<file path="src/rtl/snell_pkg.sv">
// rtl/snell_pkg.sv - shared FSM encoding, constants and sine-table helper for snell_solver
// No ports: package imported by snell_solver and snell_sin_lut.
package snell_pkg;

  typedef enum logic [2:0] {
    ST_IDLE,
    ST_LUT,
    ST_MUL,
    ST_DIV,
    ST_DONE
  } state_t;

  // Largest legal angle in whole degrees; the ROM holds entries 0..ANG_MAX.
  localparam int ANG_MAX = 90;

  // Dividend width: product n2*sin (N_W+SIN_W+1 bits) shifted left by FRAC_W.
  function automatic int div_width(int n_w, int sin_w, int frac_w);
    return n_w + sin_w + 1 + frac_w;
  endfunction

  // round(sin(deg)*2^sin_w); sin(90) needs sin_w+1 bits.
  function automatic int sin_entry(int deg, int sin_w);
    real rad;
    real scaled;
    rad    = real'(deg) * 3.14159265358979323846 / 180.0;
    scaled = $sin(rad) * (2.0 ** sin_w);
    return $rtoi(scaled + 0.5);
  endfunction

endpackage

</file>
<file path="src/rtl/snell_sin_lut.sv">
// rtl/snell_sin_lut.sv - 91-entry sine ROM with two combinational read ports
// Ports:
//   ang_a, ang_b : angle in whole degrees
//   sin_a, sin_b : round(sin(angle)*2^SIN_W); zero for angles past ANG_MAX
module snell_sin_lut
  import snell_pkg::*;
#(
  parameter int ANG_W = 7,
  parameter int SIN_W = 12
) (
  input  logic [ANG_W-1:0] ang_a,
  input  logic [ANG_W-1:0] ang_b,
  output logic [SIN_W:0]   sin_a,
  output logic [SIN_W:0]   sin_b
);

  logic [SIN_W:0] rom [0:ANG_MAX];

  for (genvar g = 0; g <= ANG_MAX; g++) begin : g_rom
    assign rom[g] = (SIN_W+1)'(sin_entry(g, SIN_W));
  end

  // Out-of-range addresses return zero; the parent flags them as errors.
  always_comb begin
    sin_a = '0;
    sin_b = '0;
    if (int'(ang_a) <= ANG_MAX) sin_a = rom[ang_a];
    if (int'(ang_b) <= ANG_MAX) sin_b = rom[ang_b];
  end

endmodule

</file>
<file path="src/rtl/snell_solver.sv">
// rtl/snell_solver.sv - handshaked fixed-point Snell's-law solver n1 = n2*sin(t2)/sin(t1)
// Ports:
//   clk, rst              : clock, synchronous active-low reset
//   in_valid/in_ready     : request handshake; n2, theeta1, theeta2 sampled on accept
//   out_valid/out_ready   : result handshake; n1 (Q(N_W).(FRAC_W)), sat, err held in DONE
module snell_solver #(
  parameter int N_W    = 4,
  parameter int ANG_W  = 7,
  parameter int FRAC_W = 4,
  parameter int SIN_W  = 12
) (
  input  logic                  clk,
  input  logic                  rst,
  input  logic                  in_valid,
  output logic                  in_ready,
  input  logic [N_W-1:0]        n2,
  input  logic [ANG_W-1:0]      theeta1,
  input  logic [ANG_W-1:0]      theeta2,
  output logic                  out_valid,
  input  logic                  out_ready,
  output logic [N_W+FRAC_W-1:0] n1,
  output logic                  sat,
  output logic                  err
);
  import snell_pkg::*;

  localparam int D  = div_width(N_W, SIN_W, FRAC_W);
  localparam int PW = N_W + SIN_W + 1;
  localparam int NW = N_W + FRAC_W;
  localparam int CW = $clog2(D);
  localparam logic [ANG_W-1:0] ANG_LIM = ANG_W'(ANG_MAX);

  state_t           state_q, state_d;
  logic [N_W-1:0]   n2_q, n2_d;
  logic [ANG_W-1:0] t1_q, t1_d;
  logic [ANG_W-1:0] t2_q, t2_d;
  logic [SIN_W:0]   s1_q, s1_d;
  logic [SIN_W:0]   s2_q, s2_d;
  logic [SIN_W:0]   rem_q, rem_d;
  logic [D-1:0]     quo_q, quo_d;
  logic [CW-1:0]    cnt_q, cnt_d;
  logic [NW-1:0]    n1_q, n1_d;
  logic             sat_q, sat_d;
  logic             err_q, err_d;

  logic [SIN_W:0]   rom_s1, rom_s2;
  logic [PW-1:0]    prod;
  logic [SIN_W+1:0] rem_shift;
  logic             rem_ge;

  snell_sin_lut #(
    .ANG_W (ANG_W),
    .SIN_W (SIN_W)
  ) u_lut (
    .ang_a (t1_q),
    .ang_b (t2_q),
    .sin_a (rom_s1),
    .sin_b (rom_s2)
  );

  always_comb begin
    state_d = state_q;
    n2_d    = n2_q;
    t1_d    = t1_q;
    t2_d    = t2_q;
    s1_d    = s1_q;
    s2_d    = s2_q;
    rem_d   = rem_q;
    quo_d   = quo_q;
    cnt_d   = cnt_q;
    n1_d    = n1_q;
    sat_d   = sat_q;
    err_d   = err_q;

    prod = PW'(n2_q) * PW'(s2_q);

    // Restoring step: quo_q shifts the dividend out MSB-first while
    // quotient bits shift in at the bottom. Remainder stays below s1.
    rem_shift = {rem_q, quo_q[D-1]};
    rem_ge    = (rem_shift >= {1'b0, s1_q});

    case (state_q)
      ST_IDLE: begin
        if (in_valid) begin
          n2_d    = n2;
          t1_d    = theeta1;
          t2_d    = theeta2;
          state_d = ST_LUT;
        end
      end
      ST_LUT: begin
        s1_d = rom_s1;
        s2_d = rom_s2;
        if (t1_q == '0 || t1_q > ANG_LIM || t2_q > ANG_LIM) begin
          err_d   = 1'b1;
          n1_d    = '0;
          sat_d   = 1'b0;
          state_d = ST_DONE;
        end else begin
          state_d = ST_MUL;
        end
      end
      ST_MUL: begin
        quo_d   = {prod, {FRAC_W{1'b0}}};
        rem_d   = '0;
        cnt_d   = '0;
        state_d = ST_DIV;
      end
      ST_DIV: begin
        quo_d = {quo_q[D-2:0], rem_ge};
        rem_d = rem_ge ? (SIN_W+1)'(rem_shift - {1'b0, s1_q}) : rem_shift[SIN_W:0];
        cnt_d = cnt_q + 1'b1;
        if (cnt_q == CW'(D-1)) begin
          err_d   = 1'b0;
          state_d = ST_DONE;
          if (|quo_d[D-1:NW]) begin
            n1_d  = '1;
            sat_d = 1'b1;
          end else begin
            n1_d  = quo_d[NW-1:0];
            sat_d = 1'b0;
          end
        end
      end
      ST_DONE: begin
        if (out_ready) state_d = ST_IDLE;
      end
      default: state_d = ST_IDLE;
    endcase
  end

  always_ff @(posedge clk) begin
    if (!rst) begin
      state_q <= ST_IDLE;
      n2_q    <= '0;
      t1_q    <= '0;
      t2_q    <= '0;
      s1_q    <= '0;
      s2_q    <= '0;
      rem_q   <= '0;
      quo_q   <= '0;
      cnt_q   <= '0;
      n1_q    <= '0;
      sat_q   <= 1'b0;
      err_q   <= 1'b0;
    end else begin
      state_q <= state_d;
      n2_q    <= n2_d;
      t1_q    <= t1_d;
      t2_q    <= t2_d;
      s1_q    <= s1_d;
      s2_q    <= s2_d;
      rem_q   <= rem_d;
      quo_q   <= quo_d;
      cnt_q   <= cnt_d;
      n1_q    <= n1_d;
      sat_q   <= sat_d;
      err_q   <= err_d;
    end
  end

  assign in_ready  = (state_q == ST_IDLE);
  assign out_valid = (state_q == ST_DONE);
  assign n1        = n1_q;
  assign sat       = sat_q;
  assign err       = err_q;

endmodule

</file>
<file path="config.mk">
export PLATFORM = asap7
export DESIGN_NAME = snell_solver
export DESIGN_NICKNAME = d
export VERILOG_FILES = /design/src/rtl/snell_pkg.sv /design/src/rtl/snell_sin_lut.sv /design/src/rtl/snell_solver.sv
export SDC_FILE = /design/constraint.sdc
export NUM_CORES = 1
export LEC_CHECK = 0
export ABC_AREA = 0
export BUFFER_PORTS_ARGS = -buffer_cell BUFx2_ASAP7_75t_R
export CAP_MARGIN = 20
export CORE_AREA = 1 1 12.8 24.7
export CORNER = WC
export DETAILED_ROUTE_END_ITERATION = 16
export DIE_AREA = 0 0 13.8 25.7
export PLACE_DENSITY = 0.73
export SLEW_MARGIN = 40
export SYNTH_ARGS = -nofsm -noshare
export SYNTH_HDL_FRONTEND = slang
export SYNTH_HIERARCHICAL = 1
export SYNTH_MINIMUM_KEEP_SIZE = 0
export SYNTH_SLANG_ARGS = --single-unit
</file>
<file path="constraint.sdc">
# times in ps, capacitances in fF
create_clock -name clk -period 1000 [get_ports clk]
set_input_delay 150 -clock clk [delete_from_list [all_inputs] [get_ports clk]]
set_output_delay 150 -clock clk [all_outputs]
set_load 5 [all_outputs]
</file>
# [Word-level counts from Yosys, hierarchy flattened]
# Memories as Yosys holds them, arrays and structs flattened.
# Cells that the tools add are included.
[classes] n_reduce_logical=10 muxes=26 multipliers=1 bitwise=2 add_sub_neg=2 n_eq_ne=9 magnitude_cmp=7
[ops] op="$mux W13" n=7
[ops] op="$pmux W21 S2" n=1
[ops] op="$pmux W13 S2" n=1
[ops] op="$mux W8" n=3
[ops] op="$mul A4 B13 Y17" n=1
[ops] op="$ge A8 B8 Y1 const B" n=2
[ops] op="$not A7 Y8" n=2
[ops] op="$pmux W8 S2" n=1
[ops] op="$pmux W3 S5" n=1
[ops] op="$ge A14 B13 Y1" n=1
[ops] op="$gt A7 B7 Y1 const B" n=2
[ops] op="$le A7 B7 Y1 const B" n=2
[ops] op="$reduce_or A13 Y1" n=1
[ops] op="$sub A13 B13 Y13" n=1
[ops] op="$mux W3" n=4
[ops] op="$pmux W5 S2" n=1
[ops] op="$logic_not A7 Y1" n=1
[ops] op="$eq A3 B2 Y1 const B" n=2
[ops] op="$ne A2 B2 Y1 const B" n=3
[ops] op="$reduce_and A3 Y1" n=2
[ops] op="$add A5 B1 Y5 const B" n=1
[ops] op="$eq A5 B5 Y1 const B" n=1
[ops] op="$mux W1" n=5
[ops] op="$pmux W1 S2" n=2
[ops] op="7 further kinds" n=9
[totals] in_bits=22 register_bits=96 n_memories=2 mem_bits_ro=3328
[memory_table] memory="(name not given)" words=128 word_bits=13 rd=1 rd_clocked_by_memory_dff=0 wr=0 line="snell_sin_lut.sv:28" rtl="if (int'(ang_b) <= ANG_MAX) sin_b = rom[ang_b];"
[memory_table] memory="(name not given)" words=128 word_bits=13 rd=1 rd_clocked_by_memory_dff=0 wr=0 line="snell_sin_lut.sv:27" rtl="if (int'(ang_a) <= ANG_MAX) sin_a = rom[ang_a];"

# [Depth between registers and ports, before layout]
# Gate-level depths: netlist of run 1.
[logic_depth] ltp_word=5 depth_mapped=17 mapped_depth_nobuf=15

# [Hierarchy]
# Netlist of run 1, hierarchy kept.
[by_module_without_submodules] mod="snell_solver" cells_each=820 area_each_um2=100.281 instances=1
[by_module_without_submodules] mod="snell_sin_lut" cells_each=499 area_each_um2=49.820 instances=1

# [Worst setup path before layout of run 1]
# OpenSTA, ideal clock, no wires.
[synth_timing] path_kind="reg2reg" from="register n2_q[2]" to="register quo_q[18]" path_stages_with_launch=16 period_less_slack_ps=926.2 arrival_time_ps=898.9 slack_ps=73.8 cell_sequence="DFFHQNx1 -> BUFx2 -> BUFx2 -> OR2x2 -> FAx1 -> FAx1 -> OA22x2 -> OA221x2 -> OR3x1 -> OA211x2 -> OA21x2 -> AO21x1 -> OA21x2 -> XOR2x2 -> AO32x1 -> BUFx3"
[synth_via] elab_chain_cells=2
[synth_rtl] element="start: declaration" line="snell_solver.sv:34" rtl="logic [N_W-1:0] n2_q, n2_d;"
[synth_rtl] element="start signal: assignment" line="snell_solver.sv:148" rtl="n2_q <= n2_d;"
[synth_rtl] element="$mul A4 B13 Y17" line="snell_solver.sv:75" rtl="prod = PW'(n2_q) * PW'(s2_q);"
[synth_rtl] element="$pmux W21 S2" line="snell_solver.sv:82" rtl="case (state_q)"
[synth_rtl] element="end signal: assignment" line="snell_solver.sv:154" rtl="quo_q <= quo_d;"
[synth_rtl] element="end: declaration" line="snell_solver.sv:40" rtl="logic [D-1:0] quo_q, quo_d;"
# No other way between the ends.
# A chain may end at the register's enable or synchronous reset.

# [Final worst setup path of run 1]
# Ends and elaborated chain as after synthesis.

==> results of run 1 <==
-- worst min path at each step --
stage                                  start                  to  slack [ps]  cells past startpoint
after floorplan           n1[1]$_SDFFE_PN0P_  n1[1]$_SDFFE_PN0P_          82                      1
after CTS                 n1[6]$_SDFFE_PN0P_  n1[6]$_SDFFE_PN0P_          86                      1
after global placement    n1[1]$_SDFFE_PN0P_  n1[1]$_SDFFE_PN0P_          86                      1
after global routing      n1[1]$_SDFFE_PN0P_  n1[1]$_SDFFE_PN0P_          91                      1
after detailed placement  n1[6]$_SDFFE_PN0P_  n1[6]$_SDFFE_PN0P_          85                      1
final                     n1[6]$_SDFFE_PN0P_  n1[6]$_SDFFE_PN0P_          85                      1
-- report_power, final --
| part | switching [mW] | leakage (nW) | internal, mW |
|---|---|---|---|
| Combinational | 0.251 | 1590 | 0.255 |
| Clock | 0.0330 | 42.4 | 0.0303 |
| Sequential | 0.0297 | 254 | 0.130 |
-- area by class of cell --
class                   count  area share (%)
clock buffers              11           1.232
clock inverters             5          0.4463
inverters                 106           3.386
multi-input cells         941           68.47
flip-flops and latches     96           18.63
well taps                 174           3.377
repair buffers             74           4.454
-- kinds of logic (layout without fill, tap and decap cells) --
kind of cell / after synthesis / in the layout / share of synthesized area [%]
flops: 96 / 96 / 18.65
fa+ha+maj: 42 / 42 / 4.750
compound gates: 432 / 432 / 32.76
buf+inv: 282 / 196 / 12.80
simple gates: 399 / 399 / 23.69
xor+xnor: 68 / 68 / 7.343
-- placed cells by master, fill, tap and decap left out, types with 7 or more instances in the layout --
cell      count
AO221x1      33
NOR2x1       77
FAx1         22
XOR2x2       19
OA211x2      87
AO32x1       29
NAND2x1      90
OR2x2        37
OR3x1        48
AND3x1       58
OA21x2       64
AOI211x1     14
INVx2        22
AO21x1      122
MAJx2        19
OAI21x1      24
BUFx8         9
OR4x1         9
AND2x2       59
DFFHQNx1     96
BUFx6f       10
BUFx3         7
INVx1        81
XNOR2x1       8
BUFx2        55
AO22x1       15
AND4x1       14
XNOR2x2      41
OAI22x1      10
AOI21x1      17
-- state kept, by name, indices dropped and copies added, names as in the netlist, 5 cells and up --
name / flops
n1: 8
t1_q: 7
cnt_q: 5
t2_q: 7
rem_q: 13
quo_q: 21
s2_q: 13
s1_q: 13
-- per-layer routing --
| layer | vias to the layer above | wire [um] |
|---|---|---|
| M7 | - | 8 |
| M6 | 6 | 0 |
| M5 | 6 | 79 |
| M4 | 61 | 202 |
| M3 | 604 | 1856 |
| M2 | 6105 | 985 |
| M1 | 4337 | - |
-- stage by stage --
stage	hold WS (ps)	area (um^2)	util, %	worst slack [ps]
CTS	86.37	148.9	53.85	63.06
global route	91.15	150.3	54.34	32.74
floorplan	82.48	150.1	-	73.81
global placement	85.57	145.3	52.54	73.04
detailed placement	85.07	146.4	52.94	59.37
finish	85.29	150.3	54.34	61.24
==> summary.md, run 1 <==
| Metric | Value |
|---|---|
| Inst Count DP | `1383` |
| Ant diodes | `0` |
| GP Congestion | `slightly above 0.6` |
| GRT Resource Usage Total | `a little over a tenth` |
| Clock sinks | `96` |
| CTS root buffer | `BUFx8` |
| TritonCTS clock tree | `built` |
| Reg2reg setup slack | `61 ps` |
| DRT Wirelength | `3132 um` |
| Synth area leaders | `DFFHQNx1 (19%), AO21x1 (7.1%), BUFx2 (6.8%)` |
| IO buf count | `33` |
| Mapped Area | `around 150 um^2` |
| Deepest clock path buffer count | `2` |
| Via count | `11119` |
| Die Ht | `25.70 um` |
| DR iter-0 viols | `399` |
| Family with the most delay on the worst path | `compound AO/OA/AOI/OAI gates` |
| Total power | `0.7322 mW` |
| MaxCap Viol Count | `0` |
| Top-area cell type share of the netlist area | `18.65%` |
| Fill cells | `between 1500 and 2000` |
| Crit path time final | `938.8 ps` |
| Worst-path clk slew | `28 ps` |
| H-tree lvl count | `3` |
| Startpoint Class | `register` |
| Power per cell area | `4873 mW/mm^2` |
| Num CTS Buffers | `9` |
| Routed Antenna Nets | `0` |
| Die width | `13.80 um` |
| Cts repair resizes | `0` |
| Post-synth top cells | `BUFx2 (141), AO21x1 (122), DFFHQNx1 (96)` |
| Post-synthesis sequential area ratio | `18.65%` |
| Reg2reg path depth | `15` |
| Worst-Skew Late Latency | `83 ps` |
| Synth Flop Type | `DFFHQNx1` |
| Critical path required time | `about 1100 ps` |
| CP Class | `register to register` |
| Multi-input gate area | `approximately 100 um^2` |
| Worst reg2reg path endpoint | `quo_q[18]$_SDFFE_PN0P_` |
| RR Startpoint | `n2_q[2]$_SDFFE_PN0P_` |
| Crit path from | `n2_q[2]$_SDFFE_PN0P_` |
| CP max-delay cell | `DFFHQNx1` |
| Hold Crit Class | `register to register` |
| Post-Layout Cell Count | `1407` |
| Vias in the first global route | `10230` |
| GRT M3 Usage | `26.06%` |
| Critical-path cell list | `NOR2x1 -> XNOR2x2 -> XNOR2x2 -> FAx1 -> INVx1 -> FAx1 -> MAJx2 -> OA221x2 -> OR3x1 -> OA211x2 -> OA21x2 -> AO21x1 -> OA21x2 -> XOR2x2 -> AO32x1` |
| Syn Inst Count | `1319` |
| Mapped Avg Cell Area | `0.1138 um^2` |
| Synth cell types | `49` |
| Most instantiated library cell after synthesis | `BUFx2` |
| Layout overhead on the synthesized area | `0.1066%` |
| Unrepaired setup endpoints after global routing | `false` |
| Hold buffer count at CTS | `0` |
| WL per Instance | `2.226 um` |
| Worst Tran Pin Value | `187.0 ps` |
| Post-synth top area cell | `DFFHQNx1` |
| Crit path DAT | `1000 ps` |
| Max-slew headroom | `41.58%` |
| Register Area | `27.99 um^2` |
| FFs w/ async S/R, synth | `0%` |
| Final HPWL DP | `2408 um` |
| Max-slew violations | `0` |
| Worst Setup EP | `quo_q[18]$_SDFFE_PN0P_` |
| Io pins | `34` |
| Synth warn | `33` |
| Gr ovfl total | `0` |
| GRT busiest layer | `M3` |
| Worst path max stage delay | `roughly 120 ps` |
| Crit-path max FO | `7` |
| Setup TNS | `0 ps` |
| Fin nets | `1272` |
| Initial Utilization | `a little over half` |
| M2 Use GR | `19.89%` |
| M4 usage | `under 10%` |
| Setup-failing EPs final | `0` |
| Status | `complete, no violations` |
| TritonRoute pass-1 iters | `4` |
| Drt drc | `0` |
| Post-CTS Setup Repair Bufs | `0` |
| Share of cells above drive strength 1 | `37.55%` |
| DR vias/cell | `between 7 and 8` |
| Fmax | `1065 MHz` |
| CORE AREA | `276.5 um^2` |
| Largest net degree at the start of global routing | `between 50 and 60` |
| P_leak | `1885 nW` |
| Crit. End Element | `register` |
| Row Count | `87` |
| CP Buf/Inv Count | `1` |
| Die area | `354.7 um^2` |
| Critical path depth in cells | `15` |
| Skew final | `approximately 6.3 ps` |
| Syn_nets | `1363` |
| Yosys reg bits | `between 90 and 100` |
| Final hold vios | `0` |
| Maximum vdd drop | `0.001397 V` |
| Final period utilization | `~94%` |
| First-pass GRT wire length | `roughly 5000 um` |
Power figures use the tool's default switching activity.
==> run 2: changes to the inputs <==
--- a/config.mk
+++ b/config.mk
@@ -6,7 +6,7 @@
 export NUM_CORES = 1
 export LEC_CHECK = 0
 export ABC_AREA = 0
-export BUFFER_PORTS_ARGS = -buffer_cell BUFx2_ASAP7_75t_R
+export BUFFER_PORTS_ARGS = -buffer_cell BUFx3_ASAP7_75t_R
 export CAP_MARGIN = 20
 export CORE_AREA = 1 1 12.8 24.7
 export CORNER = WC
==> summary.md, run 2 (synthesis results as in run 1) <==
| Metric | Value |
|---|---|
| Status | `complete, no violations` |
| Row Count | `87 (unchanged)` |
| Layout overhead on the synthesized area | `0.4763%` |
| IO buf count | `33 (unchanged)` |
| Largest reg by FF count | `quo_q` |
| DR vias/cell | `7.885 (-0.22%)` |
| Crit path DAT | `984 ps (-16 ps)` |
| Critical path required time | `1062 ps (about the same)` |
| TritonCTS clock tree | `built` |
| Cell Area, Placed | `146.7 um^2 (+0.18%)` |
| TritonRoute pass-1 iters | `4 (unchanged)` |
| Hold buffer count at CTS | `0 (unchanged)` |
| Die width | `13.80 um (unchanged)` |
| Most frequent cells in the layout | `AO21x1 (122), DFFHQNx1 (96), NAND2x1 (90), OA211x2 (87), INVx1 (81)` |
| DRT Wirelength | `3153 um (+0.67%)` |
| P_leak | `1900 nW (+0.81%)` |
| Deepest clock path buffer count | `2 (unchanged)` |
| Fmax | `1085 MHz (+1.8%)` |
| Total power | `0.7392 mW (+0.95%)` |
| CORE AREA | `276.5 um^2 (unchanged)` |
| Final HPWL DP | `2394 um (-0.58%)` |
| Fin nets | `1268 (-0.31%)` |
| Die Ht | `25.70 um (unchanged)` |
| Largest net degree at the start of global routing | `54 (unchanged)` |
| CP Class | `register to register` |
| Multi-input gate area | `102.9 um^2 (unchanged)` |
| Place WS | `81.08 ps (+21.72 ps)` |
| Family with the most delay on the worst path | `compound AO/OA/AOI/OAI gates` |
| Setup-failing EPs final | `0 (unchanged)` |
| M3 routed WL | `1850 um (-0.32%)` |
| M2 wire length | `987 um (+0.20%)` |
| Design Area, Final | `150.8 um^2 (+0.37%)` |
| Max reg flops | `21 (unchanged)` |
| Clock sinks | `96 (unchanged)` |
| Via count | `11063 (-0.50%)` |
| GRT Resource Usage Total | `10.66% (+0.076 points)` |
| DR iter-0 viols | `294 (-26%)` |
| Io pins | `34 (unchanged)` |
| Drt drc | `0 (unchanged)` |
| GP Congestion | `0.6209 (-0.21%)` |
| Final worst slack | `78.11 ps (+16.87 ps)` |
| First-pass GRT wire length | `5001 um (+0.79%)` |
| Crit path time final | `921.9 ps (-16.87 ps)` |
| Share of cells above drive strength 1 | `37.35% (-0.20 points)` |
| Initial Utilization | `54.28% (unchanged)` |
| Crit. End Element | `register` |
| Commonest non-fill, non-tap cell in the layout | `AO21x1` |
| Fill cells | `1505 (-3.3%)` |
| Unrepaired setup endpoints after global routing | `false` |
| Max-slew headroom | `42.21% (+0.63 points)` |
| Post-CTS Setup Repair Bufs | `0 (unchanged)` |
| Setup TNS | `0 ps (unchanged)` |
| Routed Antenna Nets | `0 (unchanged)` |
| Reg2reg setup slack | `78 ps (+17 ps)` |
| Worst-path clk slew | `30 ps (+2 ps)` |
| Max-slew violations | `0 (unchanged)` |
| Cts repair resizes | `0 (unchanged)` |
| Num CTS Buffers | `9 (unchanged)` |
| MaxCap Viol Count | `0 (unchanged)` |
| Ant diodes | `0 (unchanged)` |
| Final period utilization | `92.19% (-1.7 points)` |
| Hold Crit Class | `register to register` |
| Vias in the first global route | `10294 (+0.63%)` |
| H-tree lvl count | `3 (unchanged)` |
| Power per cell area | `4902 mW/mm^2 (+0.58%)` |
| CP max-delay cell | `FAx1` |
| Post-Layout Cell Count | `1403 (-0.28%)` |
| Routed M4 length | `202 um (unchanged)` |
| Final core utilization | `54.54% (+0.20 points)` |
| Final hold vios | `0 (unchanged)` |
| Die area | `354.7 um^2 (unchanged)` |
| Critical-path cell list | `NOR2x1 -> XNOR2x2 -> XNOR2x2 -> FAx1 -> INVx1 -> FAx1 -> MAJx2 -> OA221x2 -> OR3x1 -> OA211x2 -> OA21x2 -> AO21x1 -> OA21x2 -> XOR2x2 -> AO32x1` |
| Skew final | `6.507 ps (+0.1795 ps)` |
| Hold Worst Slack | `85.76 ps (+0.4741 ps)` |
| Gr ovfl total | `0 (unchanged)` |
| WL per Instance | `2.247 um (+0.96%)` |
| Inst Count DP | `1381 (-0.14%)` |
| Startpoint Class | `register` |
| Crit-path max FO | `5 (-2)` |
| Worst Tran Pin Value | `184.9 ps (-2.027 ps)` |
| Maximum vdd drop | `0.001475 V (+5.6%)` |
| Worst-Skew Late Latency | `83 ps (about the same)` |
| CP Buf/Inv Count | `1 (unchanged)` |
| CTS root buffer | `BUFx8` |
| Worst path max stage delay | `111 ps (-9 ps)` |
| Register Area | `27.99 um^2 (unchanged)` |
[run 2: changes by cell type in the layout (fill, tap and decap cells not counted)]
cell          previous run  this run
BUFx24                   0         1
BUFx6f                  10         9
INVx6                    0         1
BUFx12f                  1         2
INVx2                   22        21
BUFx16f                  1         0
BUFx3                    7        37
INVx5                    3         2
CKINVDCx6p67             0         1
BUFx10                   1         0
BUFx2                   55        22
[run 2: final timing paths]
path	cells past startpoint	from	end
max	15	s2_q[1]$_SDFFE_PN0P_	quo_q[18]$_SDFFE_PN0P_
min	1	n1[6]$_SDFFE_PN0P_	n1[6]$_SDFFE_PN0P_
max reg2reg	15	s2_q[1]$_SDFFE_PN0P_	quo_q[18]$_SDFFE_PN0P_
min reg2reg	1	n1[6]$_SDFFE_PN0P_	n1[6]$_SDFFE_PN0P_
[run 2: power breakdown]
part / internal (mW) / total [mW] / switching (mW)
combinational: 0.255 / 0.509 / 0.252
sequential: 0.130 / 0.160 / 0.0296
clock: 0.0354 / 0.0699 / 0.0344
total: 0.421 / 0.739 / 0.316
[run 2: cell type report]
type                    instances  share of cell area (%)
clock inverters                 5                  0.6380
clock buffers                  11                   1.382
well taps                     174                   3.364
flip-flops and latches         96                   18.56
multi-input cells             941                   68.22
inverters                     106                   3.384
repair buffers                 70                   4.447
[run 2: routing by layer]
layer  global-route usage [%]  up-vias  part of all wire [%]
M7                          0        -                     0
M6                          0        0                     0
M5                      3.551        0                   3.6
M4                      1.365       66                   6.4
M3                      25.77      569                    59
M2                      20.21     6095                    31
M1                          -     4333                     -
==> run 3: changes to the inputs <==
--- a/config.mk
+++ b/config.mk
@@ -8,11 +8,13 @@
 export ABC_AREA = 0
 export BUFFER_PORTS_ARGS = -buffer_cell BUFx3_ASAP7_75t_R
 export CAP_MARGIN = 20
-export CORE_AREA = 1 1 12.8 24.7
+export CELL_PAD_IN_SITES_DETAIL_PLACEMENT = 1
+export CELL_PAD_IN_SITES_GLOBAL_PLACEMENT = 1
+export CORE_AREA = 1 1 13.4 25.9
 export CORNER = WC
 export DETAILED_ROUTE_END_ITERATION = 16
-export DIE_AREA = 0 0 13.8 25.7
-export PLACE_DENSITY = 0.73
+export DIE_AREA = 0 0 14.4 26.9
+export PLACE_DENSITY = 0.89
 export SLEW_MARGIN = 40
 export SYNTH_ARGS = -nofsm -noshare
 export SYNTH_HDL_FRONTEND = slang
==> summary.md, run 3 (synthesis results as in run 1) <==
| Metric | Value |
|---|---|
| Largest reg by FF count | `quo_q` |
| Crit-path max FO | `7 (+2)` |
| Unrepaired setup endpoints after global routing | `false` |
| Setup-failing EPs final | `0 (unchanged)` |
| DRT Wirelength | `3391 um (+7.5%)` |
| H-tree lvl count | `3 (unchanged)` |
| Startpoint Class | `register` |
| Worst-Skew Late Latency | `83 ps (about the same)` |
| Design Area, Final | `150.2 um^2 (-0.41%)` |
| MaxCap Viol Count | `0 (unchanged)` |
| Largest net degree at the start of global routing | `54 (unchanged)` |
| RR Startpoint | `n2_q[2]$_SDFFE_PN0P_` |
| CP max-delay cell | `FAx1` |
| Share of cells above drive strength 1 | `37.33% (about the same)` |
| WL per Instance | `2.407 um (+7.1%)` |
| Fin nets | `1266 (-0.16%)` |
| Deepest clock path buffer count | `2 (unchanged)` |
| Vias in the first global route | `10987 (+6.7%)` |
| Setup TNS | `0 ps (unchanged)` |
| CORE AREA | `303.8 um^2 (+9.9%)` |
| Worst Tran Pin Value | `191.4 ps (+6.519 ps)` |
| Hold Worst Slack | `85.35 ps (-0.4083 ps)` |
| Via count | `11240 (+1.6%)` |
| Inst Count DP | `1385 (+0.29%)` |
| P_leak | `1884 nW (-0.82%)` |
| CP Class | `register to register` |
| Final hold vios | `0 (unchanged)` |
| Drt drc | `0 (unchanged)` |
| Layout overhead on the synthesized area | `0.06795%` |
| Post-CTS Setup Repair Bufs | `0 (unchanged)` |
| Critical path required time | `1062 ps (about the same)` |
| M2 wire length | `1058 um (+7.2%)` |
| Fmax | `1060 MHz (-2.3%)` |
| Num CTS Buffers | `9 (unchanged)` |
| Hold Crit Class | `register to register` |
| TritonRoute pass-1 iters | `4 (unchanged)` |
| Routed M4 length | `196 um (-3.0%)` |
| Critical-path cell list | `BUFx2 -> OR2x2 -> FAx1 -> FAx1 -> OA22x2 -> OA221x2 -> OR3x1 -> OA211x2 -> OA21x2 -> AO21x1 -> OA21x2 -> XOR2x2 -> AO32x1` |
| DR vias/cell | `7.977 (+1.2%)` |
| Io pins | `34 (unchanged)` |
| Clock sinks | `96 (unchanged)` |
| Crit path time final | `943.4 ps (+21.56 ps)` |
| IO buf count | `33 (unchanged)` |
| Post-Layout Cell Count | `1409 (+0.43%)` |
| First-pass GRT wire length | `5407 um (+8.1%)` |
| Fill cells | `2148 (+43%)` |
| Initial Utilization | `49.40% (-4.9 points)` |
| Crit path DAT | `1005 ps (+21 ps)` |
| TritonCTS clock tree | `built` |
| Max reg flops | `21 (unchanged)` |
| Crit. End Element | `register` |
| Worst hold start | `n1[1]$_SDFFE_PN0P_` |
| Die area | `387.4 um^2 (+9.2%)` |
| Cell Area, Placed | `146.2 um^2 (-0.29%)` |
| Skew final | `5.215 ps (-1.292 ps)` |
| Gr ovfl total | `0 (unchanged)` |
| Routed Antenna Nets | `0 (unchanged)` |
| Worst path max stage delay | `185 ps (+74 ps)` |
| Max-slew headroom | `40.17% (-2.0 points)` |
| CTS root buffer | `BUFx8` |
| Final period utilization | `94.34% (+2.2 points)` |
| DR iter-0 viols | `324 (+10%)` |
| Commonest non-fill, non-tap cell in the layout | `AO21x1` |
| Final core utilization | `49.44% (-5.1 points)` |
| Status | `complete, no violations` |
| Maximum vdd drop | `0.001434 V (-2.8%)` |
| Crit path from | `n2_q[2]$_SDFFE_PN0P_` |
| Die width | `14.40 um (+4.3%)` |
| Max-slew violations | `0 (unchanged)` |
| Cts repair resizes | `0 (unchanged)` |
| GP Congestion | `0.5879 (-5.3%)` |
| Worst-path clk slew | `28 ps (-3 ps)` |
| M3 routed WL | `2046 um (+11%)` |
| Hold buffer count at CTS | `0 (unchanged)` |
| Power per cell area | `4927 mW/mm^2 (+0.51%)` |
| Ant diodes | `0 (unchanged)` |
| GRT Resource Usage Total | `10.49% (-0.17 points)` |
| Most frequent cells in the layout | `AO21x1 (122), DFFHQNx1 (96), NAND2x1 (90), OA211x2 (87), INVx1 (80)` |
| Row Count | `91 (+4.6%)` |
| Final HPWL DP | `2584 um (+7.9%)` |
| Die Ht | `26.90 um (+4.7%)` |
==> run 3: cell count changes in the layout (fill, tap and decap cells not counted), sizes merged <==
| cell | previous run | this run |
|---|---|---|
| BUF | 81 | 79 |
| CKINVDC | 2 | 0 |
| INV | 109 | 111 |
==> run 3: area by class of cell <==
cell class	instances	area [um^2]	share of cell area [%]
Clock buffer	11	2.129	1.417
Multi-Input combinational cell	941	102.9	68.50
Timing Repair Buffer	68	6.342	4.222
Sequential cell	96	27.99	18.64
Clock inverter	5	0.4374	0.2912
Tap cell	182	5.307	3.533
Inverter	106	5.103	3.397
==> run 3: metal layers <==
| metal | up-vias | track usage, % | share of wire, % |
|---|---|---|---|
| M2 | 6360 | 19.33 | 31 |
| M6 | 0 | 0 | 0 |
| M3 | 497 | 26.17 | 60 |
| M7 | - | 0 | 0 |
| M5 | 0 | 2.630 | 2.6 |
| M1 | 4327 | - | - |
| M4 | 56 | 1.647 | 5.8 |
==> run 3: power by group <==
group | internal (mW) | switching (mW) | leakage (nW)
logic | 0.253 | 0.256 | 1580
clock network | 0.0353 | 0.0332 | 48.6
registers | 0.131 | 0.0293 | 254
total | 0.419 | 0.319 | 1880
==> run 3: through the flow <==
stage          setup slack, ps  power, mW
6_report                 56.55     0.7400
5_1_grt                  29.15     0.7654
4_1_cts                  61.44     0.7302
3_5_place_dp             61.10     0.6628
3_3_place_gp             85.79     0.6551
2_1_floorplan            73.81     0.6433
==> run 3: worst paths after layout <==
path | slack (ps) | depth (start not counted) | to
hold reg to reg | 85 | 1 | n1[1]$_SDFFE_PN0P_
setup reg to reg | 57 | 13 | quo_q[18]$_SDFFE_PN0P_
setup / recovery | 57 | 13 | quo_q[18]$_SDFFE_PN0P_
hold / removal | 85 | 1 | n1[1]$_SDFFE_PN0P_
==> run 3: critical path, delay by kind of cell, from the launching register on <==
family / cells / cell delay, ps
adders and majority gates: 2 / 292
and+or+nand+nor: 2 / 105
DFF: 1 / 93
AOI/OAI and AO/OA: 7 / 323
xor gates and xnor gates: 1 / 51
buffers and inverters: 1 / 58
